[config.mk]
export PLATFORM = asap7
export DESIGN_NAME = eq_ui_controller
export DESIGN_NICKNAME = d
export VERILOG_FILES = /design/src/rtl/eq_ui_pkg.sv /design/src/rtl/ui_timeout_counter.sv /design/src/rtl/eq_ui_controller.sv
export SDC_FILE = /design/constraint.sdc
export NUM_CORES = 1
export LEC_CHECK = 0
export ABC_AREA = 0
export BUFFER_PORTS_ARGS = -buffer_cell BUFx2_ASAP7_75t_R
export CAP_MARGIN = 40
export CORE_UTILIZATION = 55
export CORNER = BC
export CTS_CLUSTER_DIAMETER = 40
export CTS_CLUSTER_SIZE = 30
export DETAILED_ROUTE_END_ITERATION = 10
export GPL_ROUTABILITY_DRIVEN = 0
export MAX_ROUTING_LAYER = M5
export PLACE_DENSITY = 0.78
export SLEW_MARGIN = 15
export SYNTH_ARGS = -nofsm -noshare
export SYNTH_HDL_FRONTEND = slang
export SYNTH_SLANG_ARGS = --single-unit
export TNS_END_PERCENT = 50
[constraint.sdc]
# times in ps, capacitances in fF
create_clock -name i_clk -period 330 [get_ports i_clk]
set_input_delay 49.5 -clock i_clk [delete_from_list [all_inputs] [get_ports i_clk]]
set_output_delay 49.5 -clock i_clk [all_outputs]
set_load 2 [all_outputs]
[src/rtl/eq_ui_pkg.sv]
// Shared types and defaults for the equalizer user-interface controller.
package eq_ui_pkg;

  typedef enum logic [2:0] {
    ST_INIT  = 3'd0,
    ST_LEVEL = 3'd1,
    ST_BAND  = 3'd2,
    ST_GAIN  = 3'd3
  } ui_state_t;

  localparam int NUM_BANDS_DEF = 6;
  localparam int GAIN_MAX_DEF  = 12;
  localparam int GAIN_MIN_DEF  = -12;

  typedef struct packed {
    logic [2:0]        band;
    logic signed [4:0] gain;
  } cfg_word_t;

endpackage

[src/rtl/ui_timeout_counter.sv]
// Idle timer: counts while enabled, pulses tc on the last cycle and restarts.
module ui_timeout_counter #(
  parameter int unsigned TIMEOUT_CYC = 250_000_000,
  parameter int unsigned CNT_W       = 28
) (
  input  logic clk,
  input  logic rst_n,
  input  logic clear,
  input  logic enable,
  output logic tc
);

  logic [CNT_W-1:0] count;

  assign tc = enable && (count == CNT_W'(TIMEOUT_CYC - 1));

  always_ff @(posedge clk) begin
    if (!rst_n) begin
      count <= '0;
    end else if (clear || !enable || tc) begin
      count <= '0;
    end else begin
      count <= count + 1'b1;
    end
  end

endmodule

[src/rtl/eq_ui_controller.sv]
// Key-driven UI state machine for the 6-band EQ: band/gain selection,
// display outputs and gain configuration words towards the filter datapath.
module eq_ui_controller
  import eq_ui_pkg::*;
#(
  parameter int          NUM_BANDS   = NUM_BANDS_DEF,
  parameter int          GAIN_MAX    = GAIN_MAX_DEF,
  parameter int          GAIN_MIN    = GAIN_MIN_DEF,
  parameter int unsigned TIMEOUT_CYC = 250_000_000,
  parameter int unsigned CNT_W       = 28
) (
  input  logic        i_clk,
  input  logic        i_rst_n,
  input  logic        i_key_mode,
  input  logic        i_key_up,
  input  logic        i_key_down,
  output logic [2:0]  o_state,
  output logic [2:0]  o_band,
  output logic [15:0] o_gain,
  output logic        o_cfg_valid,
  output logic [2:0]  o_cfg_band,
  output logic [4:0]  o_cfg_gain,
  input  logic        i_cfg_ready
);

  localparam logic [2:0]        LAST_BAND = 3'(NUM_BANDS);
  localparam logic signed [4:0] G_MAX     = 5'(GAIN_MAX);
  localparam logic signed [4:0] G_MIN     = 5'(GAIN_MIN);

  ui_state_t         state, state_nxt;
  logic [2:0]        band, band_nxt;
  logic signed [4:0] gains [NUM_BANDS];
  logic signed [4:0] gain_cur, gain_nxt, gain_disp;
  logic              gain_we;
  cfg_word_t         cfg, cfg_nxt;
  logic              cfg_valid, cfg_valid_nxt;
  logic              key_mode, key_up, key_down, any_key;
  logic              cnt_en, tc;

  assign key_mode = i_key_mode;
  assign key_up   = i_key_up & ~i_key_mode;
  assign key_down = i_key_down & ~i_key_up & ~i_key_mode;
  assign any_key  = i_key_mode | i_key_up | i_key_down;
  assign cnt_en   = (state == ST_BAND) || (state == ST_GAIN);
  assign gain_cur = gains[band - 3'd1];

  ui_timeout_counter #(
    .TIMEOUT_CYC(TIMEOUT_CYC),
    .CNT_W      (CNT_W)
  ) u_timeout (
    .clk   (i_clk),
    .rst_n (i_rst_n),
    .clear (any_key),
    .enable(cnt_en),
    .tc    (tc)
  );

  always_comb begin
    state_nxt     = state;
    band_nxt      = band;
    gain_we       = 1'b0;
    gain_nxt      = gain_cur;
    cfg_nxt       = cfg;
    cfg_valid_nxt = cfg_valid;
    if (state == ST_INIT) begin
      // Broadcast: cfg.band walks 1..LAST_BAND with gain 0, one per accept.
      if (!cfg_valid) begin
        cfg_valid_nxt = 1'b1;
      end else if (i_cfg_ready) begin
        if (cfg.band == LAST_BAND) begin
          cfg_valid_nxt = 1'b0;
          state_nxt     = ST_LEVEL;
        end else begin
          cfg_nxt.band = cfg.band + 3'd1;
        end
      end
    end else begin
      if (cfg_valid && i_cfg_ready) cfg_valid_nxt = 1'b0;
      case (state)
        ST_LEVEL: if (key_mode) state_nxt = ST_LEVEL == state ? ST_BAND : state;
        ST_BAND: begin
          if (key_mode)      state_nxt = ST_GAIN;
          else if (key_up)   band_nxt  = (band == LAST_BAND) ? 3'd1 : band + 3'd1;
          else if (key_down) band_nxt  = (band == 3'd1) ? LAST_BAND : band - 3'd1;
          else if (tc)       state_nxt = ST_LEVEL;
        end
        ST_GAIN: begin
          if (key_mode) begin
            state_nxt = ST_BAND;
          end else if (key_up || key_down) begin
            if (!cfg_valid) begin
              if (key_up && (gain_cur < G_MAX)) begin
                gain_we  = 1'b1;
                gain_nxt = gain_cur + 5'sd1;
              end else if (key_down && (gain_cur > G_MIN)) begin
                gain_we  = 1'b1;
                gain_nxt = gain_cur - 5'sd1;
              end
            end
          end else if (tc) begin
            state_nxt = ST_LEVEL;
          end
        end
        default: ;
      endcase
      if (gain_we) begin
        cfg_nxt.band  = band;
        cfg_nxt.gain  = gain_nxt;
        cfg_valid_nxt = 1'b1;
      end
    end
  end

  assign gain_disp = gain_we ? gain_nxt : gains[band_nxt - 3'd1];

  always_ff @(posedge i_clk) begin
    if (!i_rst_n) begin
      state     <= ST_INIT;
      band      <= 3'd1;
      for (int unsigned i = 0; i < unsigned'(NUM_BANDS); i++) gains[i] <= '0;
      cfg.band  <= 3'd1;
      cfg.gain  <= '0;
      cfg_valid <= 1'b0;
      o_gain    <= '0;
    end else begin
      state     <= state_nxt;
      band      <= band_nxt;
      if (gain_we) gains[band - 3'd1] <= gain_nxt;
      cfg       <= cfg_nxt;
      cfg_valid <= cfg_valid_nxt;
      o_gain    <= {{11{gain_disp[4]}}, gain_disp};
    end
  end

  assign o_state     = state;
  assign o_band      = band;
  assign o_cfg_valid = cfg_valid;
  assign o_cfg_band  = cfg.band;
  assign o_cfg_gain  = cfg.gain;

endmodule

[asap7_excerpts/config.mk]
# Excerpt of asap7/config.mk
# A value set with ?= is a default, which the design's own settings replace.
export DONT_USE_CELLS          = *x1p*_ASAP7* *xp*_ASAP7*
export DONT_USE_CELLS          += SDF* ICG*
export IO_PLACER_H             ?= M4
export IO_PLACER_V             ?= M5
export MIN_ROUTING_LAYER       ?= M2
export MIN_CLK_ROUTING_LAYER   ?= M4
export MAX_ROUTING_LAYER       ?= M7
[asap7_excerpts/tech.lef]
# Excerpt of asap7/lef/asap7_tech_1x_201209.lef
LAYER M2
  TYPE ROUTING ;
  DIRECTION HORIZONTAL ;
  WIDTH 0.018 ;
  PITCH 0.045 0.036 ;
END M2
LAYER M3
  TYPE ROUTING ;
  DIRECTION VERTICAL ;
  PITCH 0.036 ;
  WIDTH 0.018 ;
END M3
LAYER M4
  TYPE ROUTING ;
  DIRECTION HORIZONTAL ;
  PITCH 0.048 ;
  WIDTH 0.024 ;
END M4
LAYER M5
  TYPE ROUTING ;
  DIRECTION VERTICAL ;
  PITCH 0.048 ;
  WIDTH 0.024 ;
END M5
LAYER M6
  TYPE ROUTING ;
  DIRECTION HORIZONTAL ;
  PITCH 0.064 ;
  WIDTH 0.032 ;
END M6
LAYER M7
  TYPE ROUTING ;
  DIRECTION VERTICAL ;
  PITCH 0.064 ;
  WIDTH 0.032 ;
  TYPE ROUTING ;
  DIRECTION VERTICAL ;
END M7
# Excerpt of asap7/lef/asap7sc7p5t_28_R_1x_220121a.lef
SITE asap7sc7p5t
  CLASS CORE ;
  SIZE 0.054 BY 0.270 ;
END asap7sc7p5t
[asap7_excerpts/setRC.tcl]
# Excerpt of asap7/setRC.tcl
# Resistance in kohm and capacitance in fF, per um of wire. Final timing uses extracted values instead.
set_layer_rc -layer M2 -resistance 4.62311E-02 -capacitance 1.84542E-01
set_layer_rc -layer M3 -resistance 3.63251E-02 -capacitance 1.53955E-01
set_layer_rc -layer M4 -resistance 2.03083E-02 -capacitance 1.89434E-01
set_layer_rc -layer M5 -resistance 1.93005E-02 -capacitance 1.71593E-01
set_layer_rc -layer M6 -resistance 1.18619E-02 -capacitance 1.76146E-01
set_layer_rc -layer M7 -resistance 1.25311E-02 -capacitance 1.47030E-01
set_wire_rc -signal -resistance 3.23151E-02 -capacitance 1.73323E-01
set_wire_rc -clock -resistance 5.13971E-02 -capacitance 1.44549E-01
[asap7_excerpts/cells.lib]
/* Parts of the Liberty data used for synthesis and timing (excerpt, values as in the source). It
   holds, for a selection of cell families, the type with the most total area after synthesis (run
   1). It also covers part of the worst setup path after layout (run 1). Delay tables are given for
   some arcs of that path, cut to the rows and columns near its slews and loads. Of an arc's
   conditions, only those that set its delay on the path are kept. Units and nominal conditions, the
   same in each file, are given once. Everything else is left out. */
/* asap7/lib/NLDM/asap7sc7p5t_AO_RVT_FF_nldm_211120.lib.gz */
library (asap7sc7p5t_AO_RVT_FF_nldm_211120) {
  delay_model : table_lookup;
  capacitive_load_unit (1,ff);
  leakage_power_unit : "1pW";
  time_unit : "1ps";
  voltage_unit : "1V";
  nom_temperature : 0;
  nom_voltage : 0.77;
  operating_conditions (PVT_0P77V_0C) {
    process : 1;
    temperature : 0;
    voltage : 0.77;
  }
  lu_table_template (delay_template_7x7_x1) {
    variable_1 : input_net_transition;
    variable_2 : total_output_net_capacitance;
  }
  cell (AO22x1_ASAP7_75t_R) {
    area : 0.13122;
    pin (Y) {
      direction : output;
      function : "(A1 * A2) + (B1 * B2)";
      max_capacitance : 46.08;
      timing () {
        related_pin : "A1";
        timing_sense : positive_unate;
        timing_type : combinational;
        when : "(A2 * !B1 * B2)";
        cell_fall (delay_template_7x7_x1) {
          index_1 ("10, 20");
          index_2 ("1.44, 2.88");
          values ( \
            "21.8363, 25.8367", \
            "24.1771, 28.1651" \
          );
        }
      }
    }
    pin (A1) {
      direction : input;
      capacitance : 0.415121;
    }
    pin (A2) {
      direction : input;
      capacitance : 0.451093;
    }
    pin (B1) {
      direction : input;
      capacitance : 0.439486;
    }
    pin (B2) {
      direction : input;
      capacitance : 0.466129;
    }
  }
}
/* asap7/lib/NLDM/asap7sc7p5t_OA_RVT_FF_nldm_211120.lib.gz */
library (asap7sc7p5t_OA_RVT_FF_nldm_211120) {
  lu_table_template (delay_template_7x7_x1) {
    variable_1 : input_net_transition;
    variable_2 : total_output_net_capacitance;
  }
  cell (OA211x2_ASAP7_75t_R) {
    area : 0.11664;
    leakage_power () {
      value : 109.87;
    }
    pin (Y) {
      direction : output;
      function : "(A1 * B * C) + (A2 * B * C)";
      max_capacitance : 92.16;
    }
    pin (A1) {
      direction : input;
      capacitance : 0.541166;
    }
    pin (A2) {
      direction : input;
      capacitance : 0.570419;
    }
    pin (B) {
      direction : input;
      capacitance : 0.437017;
    }
    pin (C) {
      direction : input;
      capacitance : 0.447261;
    }
  }
  cell (OA21x2_ASAP7_75t_R) {
    area : 0.10206;
    pin (Y) {
      direction : output;
      function : "(A1 * B) + (A2 * B)";
      max_capacitance : 92.16;
      timing () {
        related_pin : "A2";
        timing_sense : positive_unate;
        timing_type : combinational;
        cell_rise (delay_template_7x7_x1) {
          index_1 ("40, 80");
          index_2 ("1.44, 2.88");
          values ( \
            "23.0486, 25.6471", \
            "27.9889, 30.6304" \
          );
        }
      }
    }
    pin (A1) {
      direction : input;
      capacitance : 0.618357;
    }
    pin (A2) {
      direction : input;
      capacitance : 0.64849;
    }
    pin (B) {
      direction : input;
      capacitance : 0.636321;
    }
  }
}
/* asap7/lib/NLDM/asap7sc7p5t_SIMPLE_RVT_FF_nldm_211120.lib.gz */
library (asap7sc7p5t_SIMPLE_RVT_FF_nldm_250407) {
  lu_table_template (delay_template_7x7) {
    variable_1 : input_net_transition;
    variable_2 : total_output_net_capacitance;
  }
  cell (AND2x2_ASAP7_75t_R) {
    area : 0.08748;
    pin (Y) {
      direction : output;
      function : "(A * B)";
      max_capacitance : 92.16;
      timing () {
        related_pin : "B";
        timing_sense : positive_unate;
        timing_type : combinational;
        cell_rise (delay_template_7x7) {
          index_1 ("10, 20, 40, 80");
          index_2 ("2.88, 5.76, 11.52");
          values ( \
            "18.5079, 22.8394, 30.7643", \
            "21.1732, 25.5252, 33.439", \
            "24.7497, 29.1523, 37.1895", \
            "29.3834, 33.8191, 41.8233" \
          );
        }
      }
    }
    pin (A) {
      direction : input;
      capacitance : 0.565527;
    }
    pin (B) {
      direction : input;
      capacitance : 0.577011;
    }
  }
  cell (NAND2x1_ASAP7_75t_R) {
    area : 0.08748;
    cell_leakage_power : 73.0228;
    leakage_power () {
      value : 73.0228;
    }
    pin (Y) {
      direction : output;
      function : "(!A) + (!B)";
      max_capacitance : 46.08;
      timing () {
        related_pin : "A";
        timing_sense : negative_unate;
        timing_type : combinational;
        cell_rise (delay_template_7x7) {
          index_1 ("40, 80, 160");
          index_2 ("1.44, 2.88, 5.76, 11.52");
          values ( \
            "19.5726, 24.8797, 33.49, 48.736", \
            "26.6672, 33.6571, 44.9163, 62.784", \
            "37.2873, 46.4897, 61.2265, 84.8613" \
          );
        }
      }
    }
    pin (A) {
      direction : input;
      capacitance : 1.07898;
    }
    pin (B) {
      direction : input;
      capacitance : 1.08055;
    }
  }
  cell (XNOR2x2_ASAP7_75t_R) {
    area : 0.16038;
    pin (Y) {
      direction : output;
      function : "(A * B) + (!A * !B)";
      max_capacitance : 92.16;
      timing () {
        related_pin : "B";
        timing_sense : negative_unate;
        timing_type : combinational;
        when : "!A";
        cell_fall (delay_template_7x7) {
          index_1 ("20, 40, 80");
          index_2 ("2.88, 5.76, 11.52");
          values ( \
            "30.2613, 34.5213, 41.9206", \
            "32.8804, 37.1038, 44.4967", \
            "36.5606, 40.8017, 48.1692" \
          );
        }
      }
    }
    pin (A) {
      direction : input;
      capacitance : 1.08224;
    }
    pin (B) {
      direction : input;
      capacitance : 1.01434;
    }
  }
}
/* asap7/lib/NLDM/asap7sc7p5t_SEQ_RVT_FF_nldm_220123.lib */
library (asap7sc7p5t_SEQ_RVT_FF_nldm_220123) {
  lu_table_template (delay_template_7x7) {
    variable_1 : input_net_transition;
    variable_2 : total_output_net_capacitance;
  }
  cell (DFFHQNx1_ASAP7_75t_R) {
    area : 0.2916;
    leakage_power () {
      value : 150.698;
    }
    pin (QN) {
      direction : output;
      function : "IQN";
      max_capacitance : 46.08;
      timing () {
        related_pin : "CLK";
        timing_sense : non_unate;
        timing_type : rising_edge;
        cell_rise (delay_template_7x7) {
          index_1 ("20, 40");
          index_2 ("2.88, 5.76");
          values ( \
            "46.6707, 55.7888", \
            "50.3807, 59.4977" \
          );
        }
      }
    }
    pin (CLK) {
      direction : input;
      capacitance : 0.52201;
    }
    pin (D) {
      direction : input;
      capacitance : 0.62135;
    }
    ff (IQN,IQNN) {
      clocked_on : "CLK";
      next_state : "!D";
    }
  }
}
# --- The excerpt's cells in the synthesized netlist (run 1) ---
synth_cell_usage:
  columns: ["cell_type", "count", "area_um2"]
  rows:
  - ["DFFHQNx1", 87, 25.369]
  - ["OA211x2", 52, 6.065]
  - ["NAND2x1", 66, 5.774]
  - ["AND2x2", 25, 2.187]
  - ["OA21x2", 15, 1.531]
  - ["XNOR2x2", 9, 1.443]
  - ["AO22x1", 8, 1.050]
  - ["types not in the excerpt (26)", 334, 29.335]
  - ["total", 596, 72.754]

# --- Slew, load and delay along the final worst setup path (run 1) ---
# Loads are pin plus wire capacitance. Wire resistance can move a delay away from a plain table lookup.
layout_path_start:
  kind: "register to register"
  launch_clock_arrival_ps: 50.3
layout_arcs:
  columns: ["cell_type", "pins", "edges", "wire_delay_in_ps", "input_transition_ps", "load_cap_fF", "cell_delay_ps"]
  rows:
  - ["DFFHQNx1", "CLK->QN", "rise->rise", 0.0, 21.6, 5.13, 54.0]
  - ["AND2x2", "B->Y", "rise->rise", 0.3, 39.7, 8.13, 32.2]
  - ["XNOR2x2", "B->Y", "rise->fall", 0.3, 29.3, 3.12, 31.7]
  - ["OR4x1", "A->Y", "fall->fall", 0.2, 13.2, 4.48, 35.1]
  - ["AO22x1", "B2->Y", "fall->fall", 0.9, 30.5, 1.71, 27.2]
  - ["AO22x1", "A1->Y", "fall->fall", 0.0, 13.4, 2.64, 25.8]
  - ["OA211x2", "A2->Y", "fall->fall", 0.3, 17.7, 16.99, 45.0]
  - ["NAND2x1", "A->Y", "fall->rise", 2.7, 55.1, 4.37, 33.0]
  - ["OA21x2", "A2->Y", "rise->rise", 0.4, 41.0, 0.87, 22.1]
layout_path_end:
  arrival_ps: 361.7
  required_time_ps: 372.7
  setup_slack_ps: 11.0

==> qor.txt, run 1 <==
Outcome -> finished clean
CP max stage delay -> 54 ps
Die area -> 182.3 µm²
Largest net degree at the start of global routing -> 31
Fin nets -> 623
PwrDens -> 9652 nW/µm²
Area of the multi-input gates -> 41.12 µm²
Skew final -> 3.563 ps
Clk pin slew, worst setup/hold paths -> 22 ps
Average wire per standard cell -> 2.188 µm
Crit path time final -> 319.0 ps
Layout area overhead -> 8.277%
Final hold vios -> 0
Crit-path cells -> AND2x2 -> XNOR2x2 -> OR4x1 -> AO22x1 -> AO22x1 -> OA211x2 -> NAND2x1 -> OA21x2
Avg Cell Area, Syn -> 0.1221 µm²
Slowest cell on crit path -> DFFHQNx1
Seq/Total Area, Yosys -> 0.3487
Synth Cell Area -> 72.75 µm²
Clock Latency Late Sink -> 50 ps
CTS Hold Bufs -> 0
Total CTS buffers -> 9
FF/Latch Area -> 25.37 µm²
Ant. Diodes -> 0
Via density -> 7.812
M3 wire len -> 781 µm
Syn Nets -> 602
Final Util -> 0.6068
Post-CTS setup buffers -> 0
Crit Path Max Fanout -> 22
H-tree Lvls -> 3
Main synth FF type -> DFFHQNx1
Wire length on M2 -> 541 µm
Root buffer cell -> BUFx4
Setup TNS Final -> 0 ps
Fin crit share -> 0.9668
FILL cells -> 677
Drt first pass iters -> 4
RSZ-0062 raised after global routing -> no
Total gr overflow -> 0
Slew @ Worst Pin -> 82.47 ps
Total Routing Usage GR -> 0.1374
Crit end category -> flip-flop
Unique masters post-synth -> 33
Async SR Flop Fraction -> 0
Peak supply drop -> 3.792 mV
Sink Count -> 87
P_leak -> 55.00 nW
First-pass GRT wire length -> 2428 µm
Yosys Warn Count -> 1
M4 routed WL -> 174 µm
Share of post-route cells with drive strength above 1 -> 0.3183
Synth Instances -> 596
Bufs on Longest Clock Path -> 2
CTS resizes -> 0
CP startpoint kind -> flip-flop
Vias in the first global route -> 4889
Seq cells post-synth -> 87
Core Box Area -> 129.8 µm²
Routed wire length -> 1545 µm
Die X -> 13.50 µm
Die height -> 13.50 µm
Max Slew Vio Count -> 0
# port buffers -> 35
Dpl ws -> 14.41 ps
Initial core utilization -> 0.5604
Final WS setup -> 10.97 ps
Worst hold path type -> input port to flip-flop
Vias -> 5515
Initial DRC Count -> 142
DP HPWL -> 1146 µm
Final setup viols -> 0
Rel. slew slack -> 0.7423
CTS tree -> built
Remaining antenna violation count -> 0
Setup CP Type -> flip-flop to flip-flop
Cell mode on critical path -> AO22x1
DRC Markers -> 0
Max Cap Viol -> 0
Worst Path Required -> 373 ps
I/O Pins -> 37
Critical Path AT -> 362 ps
Highest clock rate -> 3135 MHz
FP Rows -> 42
[flip-flops by register name, summed over array words and instances (netlist names)]
register         count
o_gain               5
o_cfg_band           3
o_band               3
gains               40
u_timeout.count     28
o_cfg_valid          1
o_cfg_gain           5
o_state              2
[worst max-delay path: cells and delay by family (launching register included)]
| family | cells | cell delay [ps] |
|---|---|---|
| AND/OR/NAND/NOR | 3 | 100 |
| flip-flops | 1 | 54 |
| XOR/XNOR | 1 | 32 |
| AO/OA/AOI/OAI | 4 | 120 |
[layout by cell type (no fill, tap or decap), drive strengths merged, types with 12 or more instances in the layout]
cell,instances
AO32,13
OR3,29
AND4,15
OAI21,12
AND2,26
NAND2,66
OA21,15
DFFHQN,87
AND3,42
INV,68
AO21,44
OA211,52
BUF,69
[area by class of cell]
type | instances | area share
clock buffer | 13 | 0.02721
inverter | 65 | 0.03609
clock inverter | 3 | 0.003887
multi-input combinational | 397 | 0.5219
tap | 84 | 0.03109
timing repair buffer | 56 | 0.05719
sequential | 87 | 0.3220
tie | 1 | 0.0005552
[logic make-up after synthesis]
logic type | count (synthesis) | synth area share
compound gates | 160 | 0.2489
xor+xnor | 17 | 0.03747
buf+inv | 111 | 0.08557
flops | 87 | 0.3487
other cells | 1 | 0.0006012
simple gates | 220 | 0.2788
[metal layers]
metal | vias up | global-route usage | share of wire
M7 | - | - | 0
M6 | 0 | - | 0
M5 | 0 | 0.03001 | 0.031
M4 | 54 | 0.02738 | 0.11
M3 | 406 | 0.2218 | 0.51
M2 | 2920 | 0.2323 | 0.35
M1 | 2135 | - | -
[cell usage after synthesis, drive strengths merged, types with 7 or more instances]
cell type,number,area share
DFFHQN,87,0.35
NAND2,66,0.079
INV,65,0.039
OA211,52,0.083
BUF,46,0.046
AO21,44,0.053
AND3,42,0.051
OR3,29,0.035
AND2,26,0.032
AND4,15,0.021
OA21,15,0.021
AO32,13,0.021
OAI21,12,0.019
OR2,11,0.013
OR4,11,0.015
XNOR2,9,0.020
AO22,8,0.014
OR5,8,0.013
XOR2,8,0.018
NOR2,7,0.0084
[power by group]
group	total (mW)	switching (mW)	internal, mW
logic	0.0299	0.0169	0.0130
registers	0.398	0.00208	0.396
clock network	0.333	0.152	0.180
[final timing paths]
path / end / startpoint / depth (start not counted) / slack [ps]
worst max-delay path: gains[6][2] / o_band[1] / 8 / 11
worst min-delay path: o_cfg_valid / i_cfg_ready / 3 / 22
worst max register to register: gains[6][2] / o_band[1] / 8 / 11
worst min register to register: o_cfg_gain[4] / o_cfg_gain[4] / 1 / 35
[per-stage QoR]
stage | total power [mW] | std cells | instance area, µm² | hold slack [ps]
floorplan | 0.4380 | 596 | 72.75 | 34.24
global placement | 0.4435 | 690 | 76.33 | 35.08
detailed placement | 0.4438 | 690 | 76.33 | 35.31
CTS | 0.7617 | 706 | 78.78 | 19.59
global route | 0.7722 | 706 | 78.78 | 19.14
finish | 0.7603 | 706 | 78.78 | 21.72
Power figures use the tool's default switching activity.
==> run 2: changes to the inputs <==
CORE_UTILIZATION = 56   (was 55)
CTS_BUF_LIST = BUFx4_ASAP7_75t_R BUFx8_ASAP7_75t_R   (was not set)
GPL_TIMING_DRIVEN = 0   (was not set)
PLACE_DENSITY = 0.79   (was 0.78)
==> run 2 against run 1 <==
  * First-iteration DRC count up 11%
  * Sequential cell count did not move
  * Via count is 3.2% higher
  * Wire length is 3.6% higher
==> qor.txt, run 2 (synthesis gave the netlist of run 1 again) <==
Outcome -> finished clean
Routed wire length -> 1600 µm (+3.6%)
Max Slew Vio Count -> 0 (unchanged)
PwrDens -> 8383 nW/µm² (-13%)
Crit end category -> flip-flop
Final WS setup -> 7.273 ps (-3.697 ps)
Fin nets -> 650 (+4.3%)
Skew final -> 3.978 ps (+0.4156 ps)
Average wire per standard cell -> 2.189 µm (about the same)
Total Routing Usage GR -> 0.1441 (+0.006708)
Vias in the first global route -> 5102 (+4.4%)
Drt first pass iters -> 4 (unchanged)
Worst Path Required -> 374 ps (about the same)
Clock Latency Late Sink -> 51 ps (about the same)
Fin crit share -> 0.9780 (+0.01120)
Max Cap Viol -> 0 (unchanged)
Remaining antenna violation count -> 0 (unchanged)
Via density -> 7.787 (-0.32%)
Die height -> 13.40 µm (-0.76%)
Die area -> 179.5 µm² (-1.5%)
Crit Path Max Fanout -> 5 (-77%)
Die X -> 13.40 µm (-0.76%)
Pint -> 490.6 µW (-17%)
Core Box Area -> 125.5 µm² (-3.3%)
Finished Layout Cells -> 731 (+3.5%)
Ant. Diodes -> 0 (unchanged)
Slew @ Worst Pin -> 50.90 ps (-31.57 ps)
P_leak -> 55.21 nW (+0.37%)
DRC Markers -> 0 (unchanged)
Area of the multi-input gates -> 41.13 µm² (about the same)
Vias -> 5692 (+3.2%)
CTS Hold Bufs -> 0 (unchanged)
Largest registers -> gains x40, u_timeout.count x28
Largest net degree at the start of global routing -> 17 (-45%)
Biggest register -> gains
Final setup viols -> 0 (unchanged)
Rel. slew slack -> 0.8409 (+0.09866)
Dpl ws -> -11.11 ps (-25.51 ps)
Root buffer cell -> BUFx4
Initial DRC Count -> 158 (+11%)
CP startpoint kind -> flip-flop
Sink Count -> 87 (unchanged)
Switching share of power -> 0.2659 (+0.04069)
Total CTS buffers -> 9 (unchanged)
Peak supply drop -> 3.416 mV (-9.9%)
H-tree Lvls -> 3 (unchanged)
Highest clock rate -> 3099 MHz (-1.1%)
Largest register FFs -> 40 (unchanged)
Setup TNS Final -> 0 ps (unchanged)
Worst hold path type -> input port to flip-flop
Layout area overhead -> 9.579%
Initial core utilization -> 0.5796 (+0.01913)
FF/Latch Area -> 25.37 µm² (unchanged)
RSZ-0062 raised after global routing -> no
Reg-to-reg setup timing slack -> 7 ps (-4 ps)
Placed cell count -> 711 (+3.0%)
Worst hold slack -> 18.80 ps (-2.924 ps)
Setup CP Type -> flip-flop to flip-flop
Share of post-route cells with drive strength above 1 -> 0.3482 (+0.02990)
I/O Pins -> 37 (unchanged)
Crit path time final -> 322.7 ps (+3.697 ps)
Clk pin slew, worst setup/hold paths -> 21 ps (about the same)
Seq pwr share -> 0.595 (+0.072)
FILL cells -> 673 (-0.59%)
Most frequent cells in the layout -> 87 x DFFHQNx1, 76 x BUFx2, 66 x NAND2x1
Commonest non-fill, non-tap cell in the layout -> DFFHQNx1
Net Sw Power -> 177.7 µW (+3.8%)
First-pass GRT wire length -> 2504 µm (+3.1%)
CTS tree -> built
Total gr overflow -> 0 (unchanged)
Comb power frac -> 0.047 (+0.008)
FP Rows -> 41 (-2.4%)
# port buffers -> 33 (-5.7%)
Bufs on Longest Clock Path -> 2 (unchanged)
Critical Path AT -> 367 ps (+5 ps)
Final hold vios -> 0 (unchanged)
Clk network pwr share -> 0.358 (-0.080)
DP HPWL -> 1185 µm (+3.4%)
[run 2: final cells by class]
cell class,count,area share
buffer,46,0.04261
clock buffer,9,0.01152
clock inverter,7,0.01097
inverter,65,0.03566
multi-input combinational,397,0.5159
sequential,87,0.3182
tap,82,0.02999
tie,1,0.0005486
timing repair buffer,37,0.03456
[run 2: repair_timing]
action,in CTS,in global routing
hold endpoints to repair,0,0
resized for setup,1,1
setup endpoints to repair,1,11
setup buffers,3,1
pin swaps,1,4
[run 2: worst paths after layout]
| kind | from | end | cells past startpoint |
|---|---|---|---|
| worst max-delay path | u_timeout.count[3] | u_timeout.count[27] | 8 |
| worst min-delay path | i_cfg_ready | o_cfg_valid | 3 |
| worst max register to register | u_timeout.count[3] | u_timeout.count[27] | 8 |
| worst min register to register | o_cfg_gain[4] | o_cfg_gain[4] | 1 |
[run 2: routing by layer]
layer	vias up	track usage	routed length (µm)
M1	2189	-	-
M3	422	0.2202	778
M2	3026	0.2558	587
M7	-	-	0
M5	0	0.03004	38
M6	0	-	0
M4	55	0.03210	196
[run 2: worst max-delay path, cell delays in order (launching register included)]
cell and delay [ps]:
DFFHQNx1 45, OR5x2 50, OR4x1 40, OR4x1 40, OR5x1 37, OR5x1 41
OR2x2 22, XOR2x2 25, AND2x4 13
[run 2: metrics by stage]
stage	util	cell area (µm²)	power, mW
2_1_floorplan	-	72.75	0.4380
3_3_place_gp	0.6178	77.55	0.4443
3_5_place_dp	0.6178	77.55	0.4447
4_1_cts	0.6343	79.62	0.6688
5_1_grt	0.6351	79.72	0.6820
6_report	0.6351	79.72	0.6684
[run 2: power groups by stage]
stage	Clock [mW]	Sequential [mW]	Combinational [mW]
finish	0.239	0.398	0.0312
global route	0.252	0.398	0.0325
CTS	0.240	0.398	0.0306
detailed placement	0	0.414	0.0305
global placement	0	0.414	0.0302
floorplan	0	0.414	0.0240
==> run 3: changes to the inputs <==
CORE_UTILIZATION = 57   (was 56)
PLACE_DENSITY = 0.8   (was 0.79)
SYNTH_HIERARCHICAL = 1   (was not set)
SYNTH_MINIMUM_KEEP_SIZE = 0   (was not set)
==> run 3 against run 2 <==
  * Maximum frequency grew 3.6%
  * Global-route usage up 0.45 points
  * Via count increased by 5.0%
  * Highest routed layer unchanged
  * Area after synthesis rose by 4.1%
==> qor.txt, run 3 <==
Skew final -> 4.533 ps (+0.5542 ps)
Yosys Warn Count -> 33 (+32)
Post-synth top cells -> 87 x DFFHQNx1, 71 x INVx1, 50 x NAND2x1
Most frequent cells in the layout -> 87 x DFFHQNx1, 71 x INVx1, 65 x BUFx2
Average wire per standard cell -> 2.238 µm (+2.3%)
Finished Layout Cells -> 752 (+2.9%)
Dpl cell area -> 80.67 µm² (+4.0%)
Bufs on Longest Clock Path -> 2 (unchanged)
Share of post-route cells with drive strength above 1 -> 0.3593 (+0.01105)
Via density -> 7.947 (+2.1%)
Highest clock rate -> 3210 MHz (+3.6%)
Clk pin slew, worst setup/hold paths -> 22 ps (about the same)
Avg Cell Area, Syn -> 0.1226 µm² (+0.40%)
PwrDens -> 8183 nW/µm² (-2.4%)
Dpl ws -> 22.89 ps (+34.00 ps)
Final Util -> 0.6365 (+0.001381)
Crit path time final -> 311.5 ps (-11.20 ps)
Vias -> 5976 (+5.0%)
Die area -> 183.0 µm² (+1.9%)
H-tree Lvls -> 3 (unchanged)
Final setup viols -> 0 (unchanged)
Max Cap Viol -> 0 (unchanged)
Cell mode on critical path -> AND4x1
DP HPWL -> 1271 µm (+7.3%)
Net Sw Power -> 165.3 µW (-7.0%)
Crit end category -> flip-flop
Slew @ Worst Pin -> 66.87 ps (+15.97 ps)
Max Slew Vio Count -> 0 (unchanged)
I/O Pins -> 37 (unchanged)
Peak supply drop -> 2.997 mV (-12%)
Synth Cell Area -> 75.74 µm² (+4.1%)
P_leak -> 58.32 nW (+5.6%)
Placed cell count -> 736 (+3.5%)
Unique masters post-synth -> 40 (+21%)
Worst hold slack -> 26.63 ps (+7.825 ps)
Root buffer cell -> BUFx4
Largest net degree at the start of global routing -> 16 (-1)
Routed wire length -> 1683 µm (+5.2%)
Seq/Total Area, Yosys -> 0.3349 (-0.01376)
DRC Markers -> 0 (unchanged)
Largest registers -> gains x40, u_timeout/count x28
Critical Path AT -> 355 ps (-12 ps)
Post-CTS setup buffers -> 0 (-3)
Die X -> 13.53 µm (+0.96%)
Final hold vios -> 0 (unchanged)
Worst Path Required -> 373 ps (about the same)
Initial DRC Count -> 156 (-1.3%)
Vias in the first global route -> 5375 (+5.4%)
Worst hold path type -> input port to flip-flop
First-pass GRT wire length -> 2602 µm (+3.9%)
Setup TNS Final -> 0 ps (unchanged)
Most numerous cell in the Yosys netlist -> DFFHQNx1
# port buffers -> 34 (+3.0%)
RSZ-0062 raised after global routing -> no
Cell taking the most area after synthesis -> DFFHQNx1
CP max stage delay -> 56 ps (+6 ps)
Sink Count -> 87 (unchanged)
Ant. Diodes -> 0 (unchanged)
Pint -> 510.8 µW (+4.1%)
Largest register FFs -> 40 (unchanged)
Comb power frac -> 0.040 (-0.007)
Total power -> 676.1 µW (+1.2%)
Layout area overhead -> 9.086%
Slowest cell on crit path -> DFFHQNx1
Fin nets -> 669 (+2.9%)
Total CTS buffers -> 9 (unchanged)
Top cells by area, synth -> DFFHQNx1 33%, OA211x2 7.2%, NAND2x1 5.8%
Clock Latency Late Sink -> 51 ps (about the same)
Total Routing Usage GR -> 0.1486 (+0.004481)
Seq pwr share -> 0.588 (-0.007)
FP Rows -> 42 (+2.4%)
Final instance area -> 82.62 µm² (+3.6%)
Drt first pass iters -> 4 (unchanged)
Commonest non-fill, non-tap cell in the layout -> DFFHQNx1
Final WS setup -> 18.47 ps (+11.20 ps)
Main synth FF type -> DFFHQNx1
Seq cells post-synth -> 87 (unchanged)
Total gr overflow -> 0 (unchanged)
Switching share of power -> 0.2445 (-0.02144)
Core Box Area -> 129.8 µm² (+3.4%)
Setup CP Type -> flip-flop to flip-flop
CTS resizes -> 0 (-1)
Async SR Flop Fraction -> 0 (unchanged)
CTS Hold Bufs -> 0 (unchanged)
CTS tree -> built
Initial core utilization -> 0.5834 (+0.003890)
Remaining antenna violation count -> 0 (unchanged)
Reg-to-reg setup timing slack -> 18 ps (+11 ps)
Synth Instances -> 618 (+3.7%)
Die height -> 13.53 µm (+0.96%)
Share of Yosys cell area claimed by the top area cell type -> 0.3349 (-0.01376)
Syn Nets -> 624 (+3.7%)
Rel. slew slack -> 0.7910 (-0.04992)
Biggest register -> gains
Crit-path cells -> NAND2x1 -> XNOR2x2 -> AND4x1 -> AO211x2 -> OA21x2 -> AND4x1 -> BUFx6f -> AND4x1 -> AO21x2
Crit Path Max Fanout -> 10 (+5)
Outcome -> finished clean
Fin crit share -> 0.9440 (-0.03394)
Clk network pwr share -> 0.373 (+0.015)
CP startpoint kind -> flip-flop
==> run 3: cell types whose count changed in the layout (fill, tap and decap cells not counted), sizes merged, moves of 7 or more <==
cell and change:
OA21 +7, OR4 +10, OR2 +7, NAND2 -16, AND4 -9, AOI211 +10, OR3 +9
==> run 3: worst paths after layout <==
check                                           end                start  cells after the start
worst min register to register  u_timeout/count[21]  u_timeout/count[21]                      1
worst min-delay path                     o_state[1]           i_key_mode                      2
worst max-delay path                    gains[0][1]            o_band[1]                      9
worst max register to register          gains[0][1]            o_band[1]                      9
==> run 3: worst max-delay path: cells and delay by family (launching register included) <==
kind                   cells  cell delay, ps
flip-flops                 1              56
AO/OA/AOI/OAI              3              71
buffers and inverters      1              17
XOR/XNOR                   1              35
AND/OR/NAND/NOR            4             118
==> run 3: cells by family (layout without fill, tap and decap cells) <==
family	count (synthesis)	after routing	synth area share
and+or+nand+nor	220	220	0.2697
AOI/OAI and AO/OA	174	174	0.2639
buffers and inverters	120	170	0.09702
DFF	87	87	0.3349
xor gates and xnor gates	16	16	0.03388
other	1	1	0.0005775
==> run 3: final cells by class <==
type	instances	area, µm²
fillers	689	47.20
multi-input cells	410	42.98
flip-flops and latches	87	25.37
plain buffers	47	4.126
inverters	73	3.222
repair buffers	34	2.479
well taps	84	2.449
clock buffers	11	1.268
clock inverters	5	0.6853
tie cells	1	0.04374
==> run 3: layer usage <==
| metal | routed length [µm] | up-vias | GRT usage |
|---|---|---|---|
| M1 | - | 2282 | - |
| M2 | 581 | 3182 | 0.2467 |
| M3 | 847 | 443 | 0.2384 |
| M4 | 196 | 69 | 0.03643 |
| M5 | 58 | 0 | 0.03186 |
| M6 | 0 | 0 | - |
| M7 | 0 | - | - |
==> run 3: power groups by stage <==
stage / clock network [mW] / registers (mW) / logic [mW]
3_3_place_gp: 0 / 0.413 / 0.0259
3_5_place_dp: 0 / 0.413 / 0.0265
2_1_floorplan: 0 / 0.413 / 0.0210
5_1_grt: 0.265 / 0.397 / 0.0278
4_1_cts: 0.254 / 0.397 / 0.0266
6_report: 0.252 / 0.397 / 0.0270
